$ cat config.mk
export PLATFORM = ihp-sg13g2
export DESIGN_NAME = genesis_pad_scanner
export DESIGN_NICKNAME = d
export VERILOG_FILES = /design/src/rtl/genesis_pad_pkg.sv /design/src/rtl/pad_sync.sv /design/src/rtl/genesis_pad_scanner.sv
export SDC_FILE = /design/constraint.sdc
export NUM_CORES = 1
export LEC_CHECK = 0
export ABC_AREA = 1
export BUFFER_PORTS_ARGS = -buffer_cell sg13g2_buf_2
export CAP_MARGIN = 20
export CORE_AREA = 17 17 199 202
export CTS_CLUSTER_SIZE = 5
export DETAILED_ROUTE_END_ITERATION = 8
export DIE_AREA = 0 0 216 219
export PLACE_DENSITY = 0.38
export SETUP_SLACK_MARGIN = 0.4
export SLEW_MARGIN = 20
export SYNTH_ARGS = -nofsm -noshare
export SYNTH_HDL_FRONTEND = slang
export SYNTH_HIERARCHICAL = 1
export SYNTH_SLANG_ARGS = --single-unit
$ cat constraint.sdc
create_clock -name clk -period 1.6 [get_ports clk]
set_input_delay 0.32 -clock clk [delete_from_list [all_inputs] [get_ports clk]]
set_output_delay 0.32 -clock clk [all_outputs]
set_load 0.03 [all_outputs]
$ cat src/rtl/genesis_pad_pkg.sv
// Shared definitions for the Genesis pad scanner: button bit positions and scan FSM states.
package genesis_pad_pkg;

    localparam int BTN_UP    = 0;
    localparam int BTN_DOWN  = 1;
    localparam int BTN_LEFT  = 2;
    localparam int BTN_RIGHT = 3;
    localparam int BTN_A     = 4;
    localparam int BTN_B     = 5;
    localparam int BTN_C     = 6;
    localparam int BTN_START = 7;
    localparam int BTN_X     = 8;
    localparam int BTN_Y     = 9;
    localparam int BTN_Z     = 10;
    localparam int BTN_MODE  = 11;
    localparam int BTN_W     = 12;

    localparam int PIN_W = 6;

    typedef enum logic [1:0] {
        ST_IDLE   = 2'd0,
        ST_PHASE  = 2'd1,
        ST_COMMIT = 2'd2
    } scan_state_t;

endpackage

$ cat src/rtl/pad_sync.sv
// Two-flop synchroniser for asynchronous pad pins; resets to the released (high) level.
module pad_sync #(
    parameter int WIDTH = 1
) (
    input  logic             clk,
    input  logic             reset,
    input  logic [WIDTH-1:0] din,
    output logic [WIDTH-1:0] dout
);

    logic [WIDTH-1:0] meta;

    always_ff @(posedge clk) begin
        if (reset) begin
            meta <= '1;
            dout <= '1;
        end else begin
            meta <= din;
            dout <= meta;
        end
    end

endmodule

$ cat src/rtl/genesis_pad_scanner.sv
// Active SEGA Genesis pad scanner: drives Select through the 3/6-button sequence,
// samples the synchronised pins and publishes a debounced active-high button vector.
module genesis_pad_scanner
    import genesis_pad_pkg::*;
#(
    parameter int POLL_DIV       = 833333,
    parameter int PHASE_CYCLES   = 500,
    parameter int SIX_BUTTON     = 1,
    parameter int DEBOUNCE_SCANS = 2
) (
    input  logic             clk,
    input  logic             reset,
    input  logic             up_z,
    input  logic             down_y,
    input  logic             left_x,
    input  logic             right,
    input  logic             a_b,
    input  logic             start_c,
    output logic             select_out,
    output logic [BTN_W-1:0] buttonsOut,
    output logic             pad_present,
    output logic             six_button,
    output logic             scan_valid
);

    localparam int POLL_W = (POLL_DIV > 2) ? $clog2(POLL_DIV) : 1;
    localparam int CYC_W  = $clog2(PHASE_CYCLES);
    localparam logic [POLL_W-1:0] POLL_LAST  = POLL_W'(POLL_DIV - 1);
    localparam logic [CYC_W-1:0]  CYC_LAST   = CYC_W'(PHASE_CYCLES - 1);
    localparam logic [2:0]        LAST_PHASE = (SIX_BUTTON != 0) ? 3'd7 : 3'd1;
    localparam logic [3:0]        DB_LIMIT   = 4'(DEBOUNCE_SCANS);

    logic [PIN_W-1:0] raw_pins;
    logic [PIN_W-1:0] synced;
    logic             pin_up, pin_down, pin_left, pin_right, pin_ab, pin_sc;

    scan_state_t      state, state_next;
    logic [POLL_W-1:0] poll_cnt;
    logic [CYC_W-1:0] cyc_cnt;
    logic [2:0]       phase, phase_next;
    logic             select_next;
    logic             phase_end, last_phase;

    logic             present, six;
    logic [BTN_W-1:0] scan_vec;
    logic [BTN_W-1:0] prev_vec;
    logic [3:0]       stable_cnt, stable_next;

    assign raw_pins = {start_c, a_b, right, left_x, down_y, up_z};

    pad_sync #(.WIDTH(PIN_W)) u_pad_sync (
        .clk   (clk),
        .reset (reset),
        .din   (raw_pins),
        .dout  (synced)
    );

    // Pins are active-low; everything downstream works with pressed = 1.
    assign pin_up    = ~synced[0];
    assign pin_down  = ~synced[1];
    assign pin_left  = ~synced[2];
    assign pin_right = ~synced[3];
    assign pin_ab    = ~synced[4];
    assign pin_sc    = ~synced[5];

    assign phase_end  = (cyc_cnt == CYC_LAST);
    assign last_phase = (phase == LAST_PHASE);

    always_comb begin
        state_next  = state;
        phase_next  = phase;
        select_next = 1'b1;
        case (state)
            ST_IDLE: begin
                if (poll_cnt == POLL_LAST) begin
                    state_next = ST_PHASE;
                    phase_next = 3'd0;
                end
            end
            ST_PHASE: begin
                if (phase_end) begin
                    if (last_phase) begin
                        state_next = ST_COMMIT;
                    end else begin
                        phase_next = phase + 3'd1;
                    end
                end
            end
            ST_COMMIT: state_next = ST_IDLE;
            default:   state_next = ST_IDLE;
        endcase
        // Select is registered, so it is computed from the phase being entered.
        if (state_next == ST_PHASE) begin
            select_next = phase_next[0];
        end
    end

    always_ff @(posedge clk) begin
        if (reset) begin
            state      <= ST_IDLE;
            phase      <= 3'd0;
            poll_cnt   <= '0;
            cyc_cnt    <= '0;
            select_out <= 1'b1;
        end else begin
            state      <= state_next;
            phase      <= phase_next;
            select_out <= select_next;
            case (state)
                ST_IDLE: begin
                    poll_cnt <= (poll_cnt == POLL_LAST) ? '0 : poll_cnt + POLL_W'(1);
                    cyc_cnt  <= '0;
                end
                ST_PHASE: begin
                    cyc_cnt <= phase_end ? '0 : cyc_cnt + CYC_W'(1);
                end
                default: begin
                    poll_cnt <= '0;
                    cyc_cnt  <= '0;
                end
            endcase
        end
    end

    always_ff @(posedge clk) begin
        if (reset) begin
            present  <= 1'b0;
            six      <= 1'b0;
            scan_vec <= '0;
        end else if (state == ST_IDLE && state_next == ST_PHASE) begin
            present  <= 1'b0;
            six      <= 1'b0;
            scan_vec <= '0;
        end else if (state == ST_PHASE && phase_end) begin
            case (phase)
                3'd0: begin
                    present            <= pin_left & pin_right;
                    scan_vec[BTN_A]     <= pin_ab;
                    scan_vec[BTN_START] <= pin_sc;
                end
                3'd1: begin
                    scan_vec[BTN_UP]    <= pin_up;
                    scan_vec[BTN_DOWN]  <= pin_down;
                    scan_vec[BTN_LEFT]  <= pin_left;
                    scan_vec[BTN_RIGHT] <= pin_right;
                    scan_vec[BTN_B]     <= pin_ab;
                    scan_vec[BTN_C]     <= pin_sc;
                end
                3'd4: begin
                    six <= pin_up & pin_down & pin_left & pin_right;
                end
                3'd5: begin
                    scan_vec[BTN_Z]    <= six & pin_up;
                    scan_vec[BTN_Y]    <= six & pin_down;
                    scan_vec[BTN_X]    <= six & pin_left;
                    scan_vec[BTN_MODE] <= six & pin_right;
                end
                default: ;
            endcase
        end
    end

    // Count of consecutive identical scans including this one, saturating at 15.
    always_comb begin
        stable_next = 4'd1;
        if (scan_vec == prev_vec) begin
            stable_next = (stable_cnt == 4'd15) ? 4'd15 : stable_cnt + 4'd1;
        end
    end

    always_ff @(posedge clk) begin
        if (reset) begin
            buttonsOut  <= '0;
            pad_present <= 1'b0;
            six_button  <= 1'b0;
            scan_valid  <= 1'b0;
            prev_vec    <= '0;
            stable_cnt  <= 4'd0;
        end else begin
            scan_valid <= (state == ST_COMMIT);
            if (state == ST_COMMIT) begin
                pad_present <= present;
                six_button  <= present & six;
                if (!present) begin
                    buttonsOut <= '0;
                    stable_cnt <= 4'd0;
                end else begin
                    stable_cnt <= stable_next;
                    prev_vec   <= scan_vec;
                    if (stable_next >= DB_LIMIT) begin
                        buttonsOut <= scan_vec;
                    end
                end
            end
        end
    end

endmodule

Word-level counts from Yosys, hierarchy flattened --
Index checks and enable logic that the tools add are counted. Widths: inputs -> output; s select.
Storage, ports and cells: register bits 92
Cells by class: equal/unequal tests 15, bitwise operators 17, add/sub/neg operators 4, reduce and logical (&&, ||, !) cells 15, multiplexer cells 15, order comparisons 1
Operators with widths (number):
- $pmux 20 s2 | 1
- $mux 12 | 2
- $add 20x1->20 const B | 1
- $eq 20x20->1 const B | 1
- $mux 20 | 1
- $eq 12x12->1 | 1
- $mux 4 | 3
- $reduce_and 2->1 | 6
- $add 9x1->9 const B | 1
- $and 1x1->1 | 9
- $eq 3x3->1 const B | 3
- $eq 9x9->1 const B | 1
- $mux 3 | 3
- $not 1->1 | 8
- $mux 2 | 3
- $ne 2x2->1 const B | 3
- $pmux 3 s2 | 1
- $add 4x1->4 const B | 1
- $eq 2x1->1 const B | 2
- $eq 4x4->1 const B | 1
- $ge 4x2->1 const B | 1
- $pmux 2 s2 | 1
- $reduce_and 4->1 | 1
- $reduce_or 2->1 | 2
- other kinds (9) | 10

Depth between registers and ports, before layout --
Gate-level depths: netlist (run 1).
depth in word-level cells 7, mapped depth 10, depth with buffers taken out 10

Modules after synthesis --
Netlist (run 1), hierarchy kept.
By module, submodules not included:
- genesis_pad_scanner | area an instance 7266.5 um^2, seq. area each 3919.1 um^2, times used 1, cells an instance 489
- pad_sync | area an instance 847.3 um^2, seq. area each 587.9 um^2, times used 1, cells an instance 39

Worst setup path before layout (run 1) --
Ideal clock, no wire load.
kind flip-flop to flip-flop, start point register poll_cnt[2], end point register poll_cnt[19], buffers on the path 0, path slack 83 ps, stages on the path, launching flop included 11, clock period less this slack 1517 ps, data arrival time 1399 ps, required time 1482 ps, library setup time 118 ps, path through dfrbpq_1 > nand3_1 > nor3_2 > nand4_1 > nor3_2 > nand4_1 > nor3_2 > nand3_1 > nand2_1 > nand2_1 > nor2b_2
Between the ends: cells in the longest elaborated chain, start to end 3
Ends and longest elaborated chain:
- from (decl) | line genesis_pad_scanner.sv:38 | logic [POLL_W-1:0] poll_cnt;
- from (signal assigned) | line genesis_pad_scanner.sv:111 | poll_cnt <= (poll_cnt == POLL_LAST) ? '0 : poll_cnt + POLL_W'(1);
- $add 20x1->20 / $eq 20x20->1 (equally long branches) | line genesis_pad_scanner.sv:111
- $mux 20 * | line genesis_pad_scanner.sv:111
- $pmux 20 s2 * | line genesis_pad_scanner.sv:109 | case (state)
Mark *: on every way between the ends. The rest lies on a longest branch, timed or not. A chain may end at the register's enable or synchronous reset.

Final worst setup path (run 1) --
start point register poll_cnt[2], end point register poll_cnt[16]
The elaborated chain is that of the path after synthesis.

==> results of run 1 <==
==> logic make-up (layout without fill, tap and decap cells) <==
| kind of cell | Yosys count | count (layout) | share of synthesized area [%] |
|---|---|---|---|
| and+or+nand+nor | 233 | 233 | 23.88 |
| buffers and inverters | 97 | 212 | 7.491 |
| DFF | 92 | 92 | 55.55 |
| AOI/OAI and AO/OA | 90 | 90 | 10.40 |
| xor gates and xnor gates | 14 | 14 | 2.505 |
| other | 2 | 92 | 0.1789 |
==> cell usage after synthesis (2+ instances only) <==
cell type   n  area, um^2
dfrbpq_1   92        4507
nand2_1    92       667.7
inv_1      80       435.5
a21oi_1    57       517.1
nor2_1     51       370.1
o21ai_1    24       217.7
nor3_1     23       208.7
nand3_1    20       181.4
buf_1      13       94.35
nand2b_1   12       108.9
nand2_2    11       119.8
xnor2_1    10       145.2
nand4_1     9       97.98
nor4_1      8       87.09
a22oi_1     5       54.24
xor2_1      4       58.06
nor3_2      3       48.99
a21o_1      2       25.40
a221oi_1    2       29.03
inv_2       2       14.52
tiehi       2       14.52
==> final cells by class <==
cell class                 instances  area [um^2]
tie                               92        667.7
sequential                        92         4531
clock buffer                      27        821.9
fill                            2203        22170
clock inverter                     4        21.77
inverter                          83        506.2
timing repair buffer              98        910.8
multi-input combinational        337         3295
==> state kept, by name, summed over array words and instances (netlist names) <==
name	cells
phase	3
select_out	1
six_button	1
cyc_cnt	9
poll_cnt	20
pad_present	1
prev_vec	12
u_pad_sync/dout	6
six	1
present	1
buttonsOut	12
stable_cnt	4
scan_vec	12
state	2
u_pad_sync/meta	6
scan_valid	1
==> metrics by stage <==
stage	area (um^2)	TNS, ns	hold slack (ns)	total power [mW]
detailed placement	9110	0	0.2604	3.217
global route	10750	-0.2593	0.1472	5.737
floorplan	8854	0	0.2456	3.198
finish	10750	0	0.1840	5.535
global placement	9110	0	0.2602	3.216
CTS	10450	0	0.1572	5.599
==> where the power goes <==
part | internal [mW] | switching, mW
Combinational | 0.0319 | 0.0726
Sequential | 3.10 | 0.00494
Clock | 1.58 | 0.744
==> per-layer routing <==
metal	track usage [%]	part of all wire, %
Metal5	0	0
Metal4	0.09385	2.0
Metal3	7.480	46
Metal2	10.81	52
==> how the worst max path moves through the flow <==
| stage | end | slack, ns | depth (start not counted) |
|---|---|---|---|
| floorplan | poll_cnt[19] | 0.11 | 10 |
| global placement | poll_cnt[19] | 0.15 | 10 |
| detailed placement | poll_cnt[19] | 0.11 | 10 |
| CTS | poll_cnt[17] | 0.14 | 10 |
| global route | poll_cnt[17] | -0.06 | 9 |
| finish | poll_cnt[16] | 0.07 | 10 |
==> tightest hold or removal path: cells and delay by family <==
kind	cells	cell delay, ns
buffers and inverters	2	0.10
AND/OR/NAND/NOR	1	0.04
==> repair_timing <==
item	4_1_cts	5_1_grt
setup buffers	35	11
resized for setup	66	48
setup endpoints to repair	59	63
gates cloned	0	0
pin swaps	22	19
==> results.md, run 1 <==
* CP top delay family: simple AND/OR/NAND/NOR gates
* Worst path bufs/invs at 2
* Worst setup SP type: register
* Final setup fails at 0
* R2r setup slk at 0.07 ns
* Initial antenna violation count at 0
* Final WS setup at 0.06704 ns
* Final cell count without fillers at 733
* CP most frequent cell: nor3_2
* P_leak at 1427 nW
* VDD IR-drop max at 19530 uV
* Endpoints failing hold at 0
* Setup Crit Path Kind: register to register
* Status: finished, violations left
* DR vias/cell at 5.094
* Commonest non-fill, non-tap cell in the layout: tiehi
* Final cell utilization of the core at 32.67%
* PortBufs at 23
* WHS Endpoint: u_pad_sync/meta[0]
* Slew HR at 88.50%
* ANT nets after route at 0
* Vias in the first global route at 3926
* Die area at 0.04730 mm^2
* Crit end category: register
* Reg2reg end: poll_cnt[16]
* Max stage delay on crit path at 0.19 ns
* Synth-to-Final Area Change at 32.54%
* Slowest-stage cell, CP: nor3_2
* Via Count at 3734
* Commonest cells after routing, fill and taps aside: tiehi, dfrbpq_1, inv_1, buf_1, nand2_1
* Post-synth cell types at 27
* Max Cap Viol at 0
* Pins Over Slew Limit at 0
* Crit path cell chain: nand3_1, nor3_2, nand4_1, nor3_2, nand4_1, nor3_2, buf_2, inv_2, a22oi_1, a21oi_2
* Hold Path Stages at 3
* Max-fanout violation count at 1
* H-tree levels at 4
* Core Area at 0.03292 mm^2
* Crit Path Max Fanout at 5
* Cells after DPL at 656
* Share of cells above drive strength 1 at 24.01%
* Share of the clock period used by the worst path at 95.81%
* Placement Setup Slack at 0.1094 ns
* RSZ-0062 raised after global routing: yes
* FP Rows at 48
* Clock Tree Buf Depth at 2
* Cts bufs inserted at 17
* Reg2Reg Depth at 10
* Gpl congestion at 0.4639
* Worst Path Required at 1.80 ns
* Failing checks: max-fanout violations
* Least-Margin Pin Slew at 0.2884 ns
* Clock sinks at 92
* Die Wd at 216 um
* Tapcell Cnt at 0
* DR iter-0 viols at 174
* Worst-Skew Late Latency at 0.32 ns
* Main flop type after synthesis: dfrbpq_1
* Pwr dens at 514.7 mW/mm^2
* GRT Total Usage at 4.498%
* DR pass1 iterations at 4
* Critical R2R Launch: poll_cnt[2]
* Cell Area, Synth at 0.008114 mm^2
* Antenna cells at 0
* Crit path launch: poll_cnt[2]
* Metal2 wire length at 7715 um
* Hold/Removal Path Class: primary input to register
* Post-DP HPWL at 11090 um
* Skew final at 0.03149 ns
* F_max at 0.6523 GHz
* DR WL Metal4 at 298 um
* Sequential share of the synthesized area at 55.55%
* CTS tree: done
* DR WL/cell at 20.43 um
* Final min period at 1.533 ns
* Clock transition at path regs at 0.03 ns
* Grt ovf at 0
* Routed Wire Length at 14980 um
* # nets final at 729
* First-pass GRT wire length at 24160 um
* Initial Util at 24.65%
* Critical path arrival at 1.73 ns
* CTS Hold Bufs at 0
* CTS root buf: buf_8
* Mapped Avg Cell Area at 15.37 um^2
* Residual DRC at 0
* Hold Path Origin: up_z
* Flops & latches, synth at 92
* Yosys warns at 4
* Mapped Cells at 528
* Wire length on Metal3 at 6964 um
* Largest net degree at the start of global routing at 17
* Die H at 219 um
* I/O Pins at 24
Power figures use the tool's default switching activity.
==> run 2: changes to the inputs <==
--- a/config.mk
+++ b/config.mk
@@ -13,7 +13,7 @@
 export DETAILED_ROUTE_END_ITERATION = 8
 export DIE_AREA = 0 0 216 219
 export PLACE_DENSITY = 0.38
-export SETUP_SLACK_MARGIN = 0.4
+export SETUP_SLACK_MARGIN = 0.1
 export SLEW_MARGIN = 20
 export SYNTH_ARGS = -nofsm -noshare
 export SYNTH_HDL_FRONTEND = slang
==> constraint.sdc (replaced) <==
create_clock -name clk -period 1.6 [get_ports clk]
set_input_delay 0.48 -clock clk [delete_from_list [all_inputs] [get_ports clk]]
set_output_delay 0.48 -clock clk [all_outputs]
set_load 0.03 [all_outputs]
==> results.md, run 2 (synthesized netlist as in run 1, its figures left out) <==
* Status: finished, violations left
* Failing checks: max-fanout violations
* CTS root buf: buf_8
* Crit path cell chain: nand3_1, nor3_2, nand4_1, nor3_2, nand4_1, nor3_2, buf_1, nand3_1, nand2_1, o21ai_1
* Post-DP HPWL at 11060 um
* Grt ovf at 0
* Cells after DPL at 663
* DR iter-0 viols at 158
* P_leak at 1463 nW
* Final cell count without fillers at 690
* Net switching power at 0.7814 mW
* Initial antenna violation count at 0
* Slowest-stage cell, CP: dfrbpq_2
* Antenna cells at 0
* First-pass GRT wire length at 23470 um
* Largest net degree at the start of global routing at 17
* WHS Endpoint: u_pad_sync/dout[3]
* RSZ-0062 raised after global routing: yes
* Endpoints failing hold at 0
* Slew HR at 87.35%
* Initial Util at 24.65%
* Max stage delay on crit path at 0.19 ns
* Clock sinks at 92
* I/O Pins at 24
* Vias in the first global route at 3815
* Gate power share at 1.6%
* Final cell utilization of the core at 30.38%
* F_max at 0.6684 GHz
* Reg2reg end: poll_cnt[18]
* R2r setup slk at 0.10 ns
* CTS tree: done
* Core Area at 0.03292 mm^2
* Crit Path Max Fanout at 4
* DR WL/cell at 20.68 um
* Gpl congestion at 0.4682
* Worst setup SP type: register
* Least-Margin Pin Slew at 0.3173 ns
* DR vias/cell at 5.113
* Worst hold slack at 0.2665 ns
* Die Wd at 216 um
* Pins Over Slew Limit at 0
* Worst path bufs/invs at 1
* Seq pwr share at 57.4%
* Hold Path Stages at 2
* Worst Path Required at 1.78 ns
* Final WS setup at 0.1039 ns
* Share of cells above drive strength 1 at 11.74%
* Hold/Removal Path Class: register to register
* Clk pwr share at 41.0%
* Synth-to-Final Area Change at 23.28%
* VDD IR-drop max at 5048 uV
* Placement Setup Slack at 0.08853 ns
* Pwr dens at 541.0 mW/mm^2
* PortBufs at 23
* Cts bufs inserted at 17
* CP most frequent cell: nor3_2
* Die area at 0.04730 mm^2
* Clock Tree Buf Depth at 2
* Skew final at 0.02212 ns
* Final min period at 1.496 ns
* Filler Cell Count at 2248
* H-tree levels at 4
* Hold Path Origin: u_pad_sync/meta[3]
* # nets final at 696
* Residual DRC at 0
* GRT Total Usage at 4.335%
* Commonest non-fill, non-tap cell in the layout: tiehi
* Reg2Reg Depth at 10
* DR pass1 iterations at 4
* Internal at 4.629 mW
* Max Cap Viol at 0
* Via Count at 3528
* Commonest cells after routing, fill and taps aside: tiehi, dfrbpq_1, nand2_1, inv_1, a21oi_1
* Routed Wire Length at 14270 um
* Final setup fails at 0
* CP top delay family: simple AND/OR/NAND/NOR gates
* Clock transition at path regs at 0.03 ns
* Max-fanout violation count at 1
* Critical R2R Launch: poll_cnt[1]
* Switching part of the total at 14.44%
* Share of the clock period used by the worst path at 93.50%
* Worst-Skew Late Latency at 0.31 ns
* Max reg flops at 20
* Die H at 219 um
* Setup Crit Path Kind: register to register
* Critical path arrival at 1.67 ns
* ANT nets after route at 0
* Crit end category: register
* Reg with most FFs: poll_cnt
* FP Rows at 48
* Tapcell Cnt at 0
-- run 2: area by class of cell --
class                           count  area, um^2  share of cell area (%)
Inverter                           83       469.9                   4.698
Timing Repair Buffer               65       533.4                   5.333
Clock buffer                       17       749.3                   7.491
Multi-Input combinational cell    337        3050                   30.49
Sequential cell                    92        4511                   45.09
Tie cell                           92       667.7                   6.675
Clock inverter                      4       21.77                  0.2177
-- run 2: layer usage --
layer	routed length (um)	track usage (%)
Metal4	59	0
Metal2	7459	10.20
Metal3	6747	7.445
Metal5	0	0
-- run 2: timing repair --
| action | CTS | global route |
|---|---|---|
| gates resized for setup | 1 | 22 |
| gates cloned | 0 | 0 |
| setup buffers | 1 | 5 |
| hold endpoints to repair | 0 | 0 |
| hold buffers | 0 | 0 |
| pin swaps | 2 | 7 |
| endpoints found under the setup margin | 11 | 32 |
-- run 2: per-stage QoR --
stage               setup TNS [ns]  total power, mW  instance area (um^2)
finish                           0            5.412                 10000
global placement                 0            3.218                  9099
global route               -0.2978            5.599                 10000
detailed placement               0            3.219                  9099
floorplan                        0            3.197                  8767
CTS                              0            5.474                  9888
-- run 2: power by group through the flow --
stage / clock network, mW / logic [mW] / registers, mW
after CTS: 2.28 / 0.0839 / 3.11
after global placement: 0 / 0.0835 / 3.13
after global routing: 2.39 / 0.103 / 3.11
after floorplan: 0 / 0.0637 / 3.13
final: 2.22 / 0.0863 / 3.11
after detailed placement: 0 / 0.0838 / 3.13
-- run 2: worst max-delay path by stage --
stage,from,end,slack (ns),depth (start not counted)
2_1_floorplan,poll_cnt[2],poll_cnt[19],0.08,10
3_3_place_gp,scan_vec[6],buttonsOut[5],0.04,10
3_5_place_dp,scan_vec[6],buttonsOut[5],0.09,10
4_1_cts,poll_cnt[0],poll_cnt[17],0.1,10
5_1_grt,poll_cnt[2],poll_cnt[18],-0.12,9
6_report,poll_cnt[1],poll_cnt[18],0.10,10
-- run 2: worst reg2reg max path, stage by stage (launching register included) --
cell      delay, ns
dfrbpq_2       0.19
nand3_1        0.13
nor3_2         0.12
nand4_1        0.17
nor3_2         0.12
nand4_1        0.18
nor3_2         0.17
buf_1          0.12
nand3_1        0.07
nand2_1        0.05
o21ai_1        0.06
==> run 3: changes to the inputs <==
--- a/config.mk
+++ b/config.mk
@@ -12,7 +12,7 @@
 export CTS_CLUSTER_SIZE = 5
 export DETAILED_ROUTE_END_ITERATION = 8
 export DIE_AREA = 0 0 216 219
-export PLACE_DENSITY = 0.38
+export PLACE_DENSITY = 0.36
 export SETUP_SLACK_MARGIN = 0.1
 export SLEW_MARGIN = 20
 export SYNTH_ARGS = -nofsm -noshare
==> constraint.sdc (replaced) <==
create_clock -name clk -period 1.46 [get_ports clk]
set_input_delay 0.438 -clock clk [delete_from_list [all_inputs] [get_ports clk]]
set_output_delay 0.438 -clock clk [all_outputs]
set_load 0.03 [all_outputs]
==> results.md, run 3 (synthesized netlist as in run 1, its figures left out) <==
* Status: finished, violations left
* Failing checks: max-fanout violations, negative setup slack
* Slew HR at 89.19%
* Die Wd at 216 um
* VDD IR-drop max at 10980 uV
* Worst Path Required at 1.64 ns
* Max stage delay on crit path at 0.19 ns
* Clock sinks at 92
* Max Cap Viol at 0
* Via Count at 3682
* Least-Margin Pin Slew at 0.2711 ns
* DR pass1 iterations at 4
* Setup Crit Path Kind: register to register
* Filler Cell Count at 2249
* Crit path cell chain: nand3_1, nor3_2, nand4_1, nor3_2, nand4_1, nor3_2, buf_2, inv_2, nor3_2, nor3_2
* First-pass GRT wire length at 24490 um
* Final min period at 1.483 ns
* Gpl congestion at 0.4688
* F_max at 0.6744 GHz
* Commonest non-fill, non-tap cell in the layout: tiehi
* Crit Path Max Fanout at 5
* Slowest-stage cell, CP: dfrbpq_2
* P_leak at 1430 nW
* Initial Util at 24.65%
* Largest net degree at the start of global routing at 17
* DR vias/cell at 5.072
* GRT Total Usage at 4.510%
* Final cell count without fillers at 726
* Die area at 0.04730 mm^2
* DR iter-0 viols at 152
* # nets final at 721
* Pwr dens at 575.3 mW/mm^2
* Share of the clock period used by the worst path at 101.6%
* CTS tree: done
* FP Rows at 48
* Cells after DPL at 684
* Critical R2R Launch: poll_cnt[1]
* H-tree levels at 4
* Worst-Skew Late Latency at 0.31 ns
* Endpoints failing hold at 0
* CP most frequent cell: nor3_2
* Hold Path Stages at 2
* Core Area at 0.03292 mm^2
* Share of cells above drive strength 1 at 19.28%
* Clock transition at path regs at 0.03 ns
* Critical path arrival at 1.67 ns
* Crit end category: register
* CTS root buf: buf_8
* Tapcell Cnt at 0
* Crit path launch: poll_cnt[1]
* Clock Tree Buf Depth at 2
* I/O Pins at 24
* Die H at 219 um
* Synth-to-Final Area Change at 30.19%
* Skew final at 0.01728 ns
* Reg2Reg Depth at 10
* Cts bufs inserted at 17
* CTS Hold Bufs at 0
* Post-DP HPWL at 11600 um
* Antenna cells at 0
* Final WS setup at -0.02272 ns
* ANT nets after route at 0
* DR WL/cell at 20.97 um
* Commonest cells after routing, fill and taps aside: tiehi, dfrbpq_1, inv_1, nand2_1, buf_1
* RSZ-0062 raised after global routing: yes
* Grt ovf at 0
* Max reg flops at 20
* Max-fanout violation count at 1
* Final setup fails at 3
* Hold/Removal Path Class: register to register
* Reg with most FFs: poll_cnt
* Routed Wire Length at 15230 um
* Placement Setup Slack at -0.05082 ns
* Worst setup SP type: register
* Pins Over Slew Limit at 0
* Residual DRC at 0
* Initial antenna violation count at 0
* Vias in the first global route at 4033
* Hold Path Origin: u_pad_sync/meta[3]
* PortBufs at 23
run 3: changes by cell type in the layout (fill, tap and decap cells not counted), sizes merged:
cell,before,now
buf,82,118
run 3: cell type report:
cell class,instances,area [um^2],share of cell area [%]
flip-flops and latches,92,4518,42.77
multi-input cells,337,3248,30.75
clock buffers,28,829.2,7.850
repair buffers,90,802.0,7.592
tie cells,92,667.7,6.321
inverters,83,477.2,4.517
clock inverters,4,21.77,0.2061
run 3: what timing repair did:
action,4_1_cts,5_1_grt
pin swaps,14,14
gates cloned,0,0
endpoints found under the setup margin,23,65
setup buffers,6,4
resized for setup,37,40
run 3: routing by layer:
layer / share of wire [%] / track usage [%] / vias up / routed length [um]
Metal1: - / - / 2073 / -
Metal2: 51 / 10.27 / 1599 / 7755
Metal3: 49 / 8.009 / 10 / 7434
Metal4: 0.24 / 0 / 0 / 36
Metal5: 0 / 0 / - / 0
run 3: final timing paths:
kind              slack (ns)            endpoint
setup / recovery       -0.02        poll_cnt[17]
hold / removal          0.27  u_pad_sync/dout[3]
setup reg to reg       -0.02        poll_cnt[17]
hold reg to reg         0.27  u_pad_sync/dout[3]
run 3: stage by stage:
stage | hold WS [ns] | instance area (um^2) | setup TNS, ns | utilization [%] | power [mW]
after global routing | 0.2180 | 10560 | -1.094 | 32.09 | 6.269
after floorplan | 0.2456 | 8780 | -0.03368 | - | 3.504
after global placement | 0.2610 | 9290 | -0.5366 | 28.22 | 3.532
final | 0.2668 | 10560 | -0.04039 | 32.09 | 6.077
after detailed placement | 0.2587 | 9290 | -0.4469 | 28.22 | 3.533
after CTS | 0.2676 | 10350 | 0 | 31.44 | 6.144
run 3: where the power goes:
group | switching (mW) | internal [mW]
Combinational | 0.0776 | 0.0280
Clock | 0.830 | 1.73
Sequential | 0.00589 | 3.40
run 3: worst max-delay path: cells and delay by family, from the launching register on:
family                 cells  cell delay, ns
flip-flops                 1            0.19
buffers and inverters      2            0.18
AND/OR/NAND/NOR            8            0.99
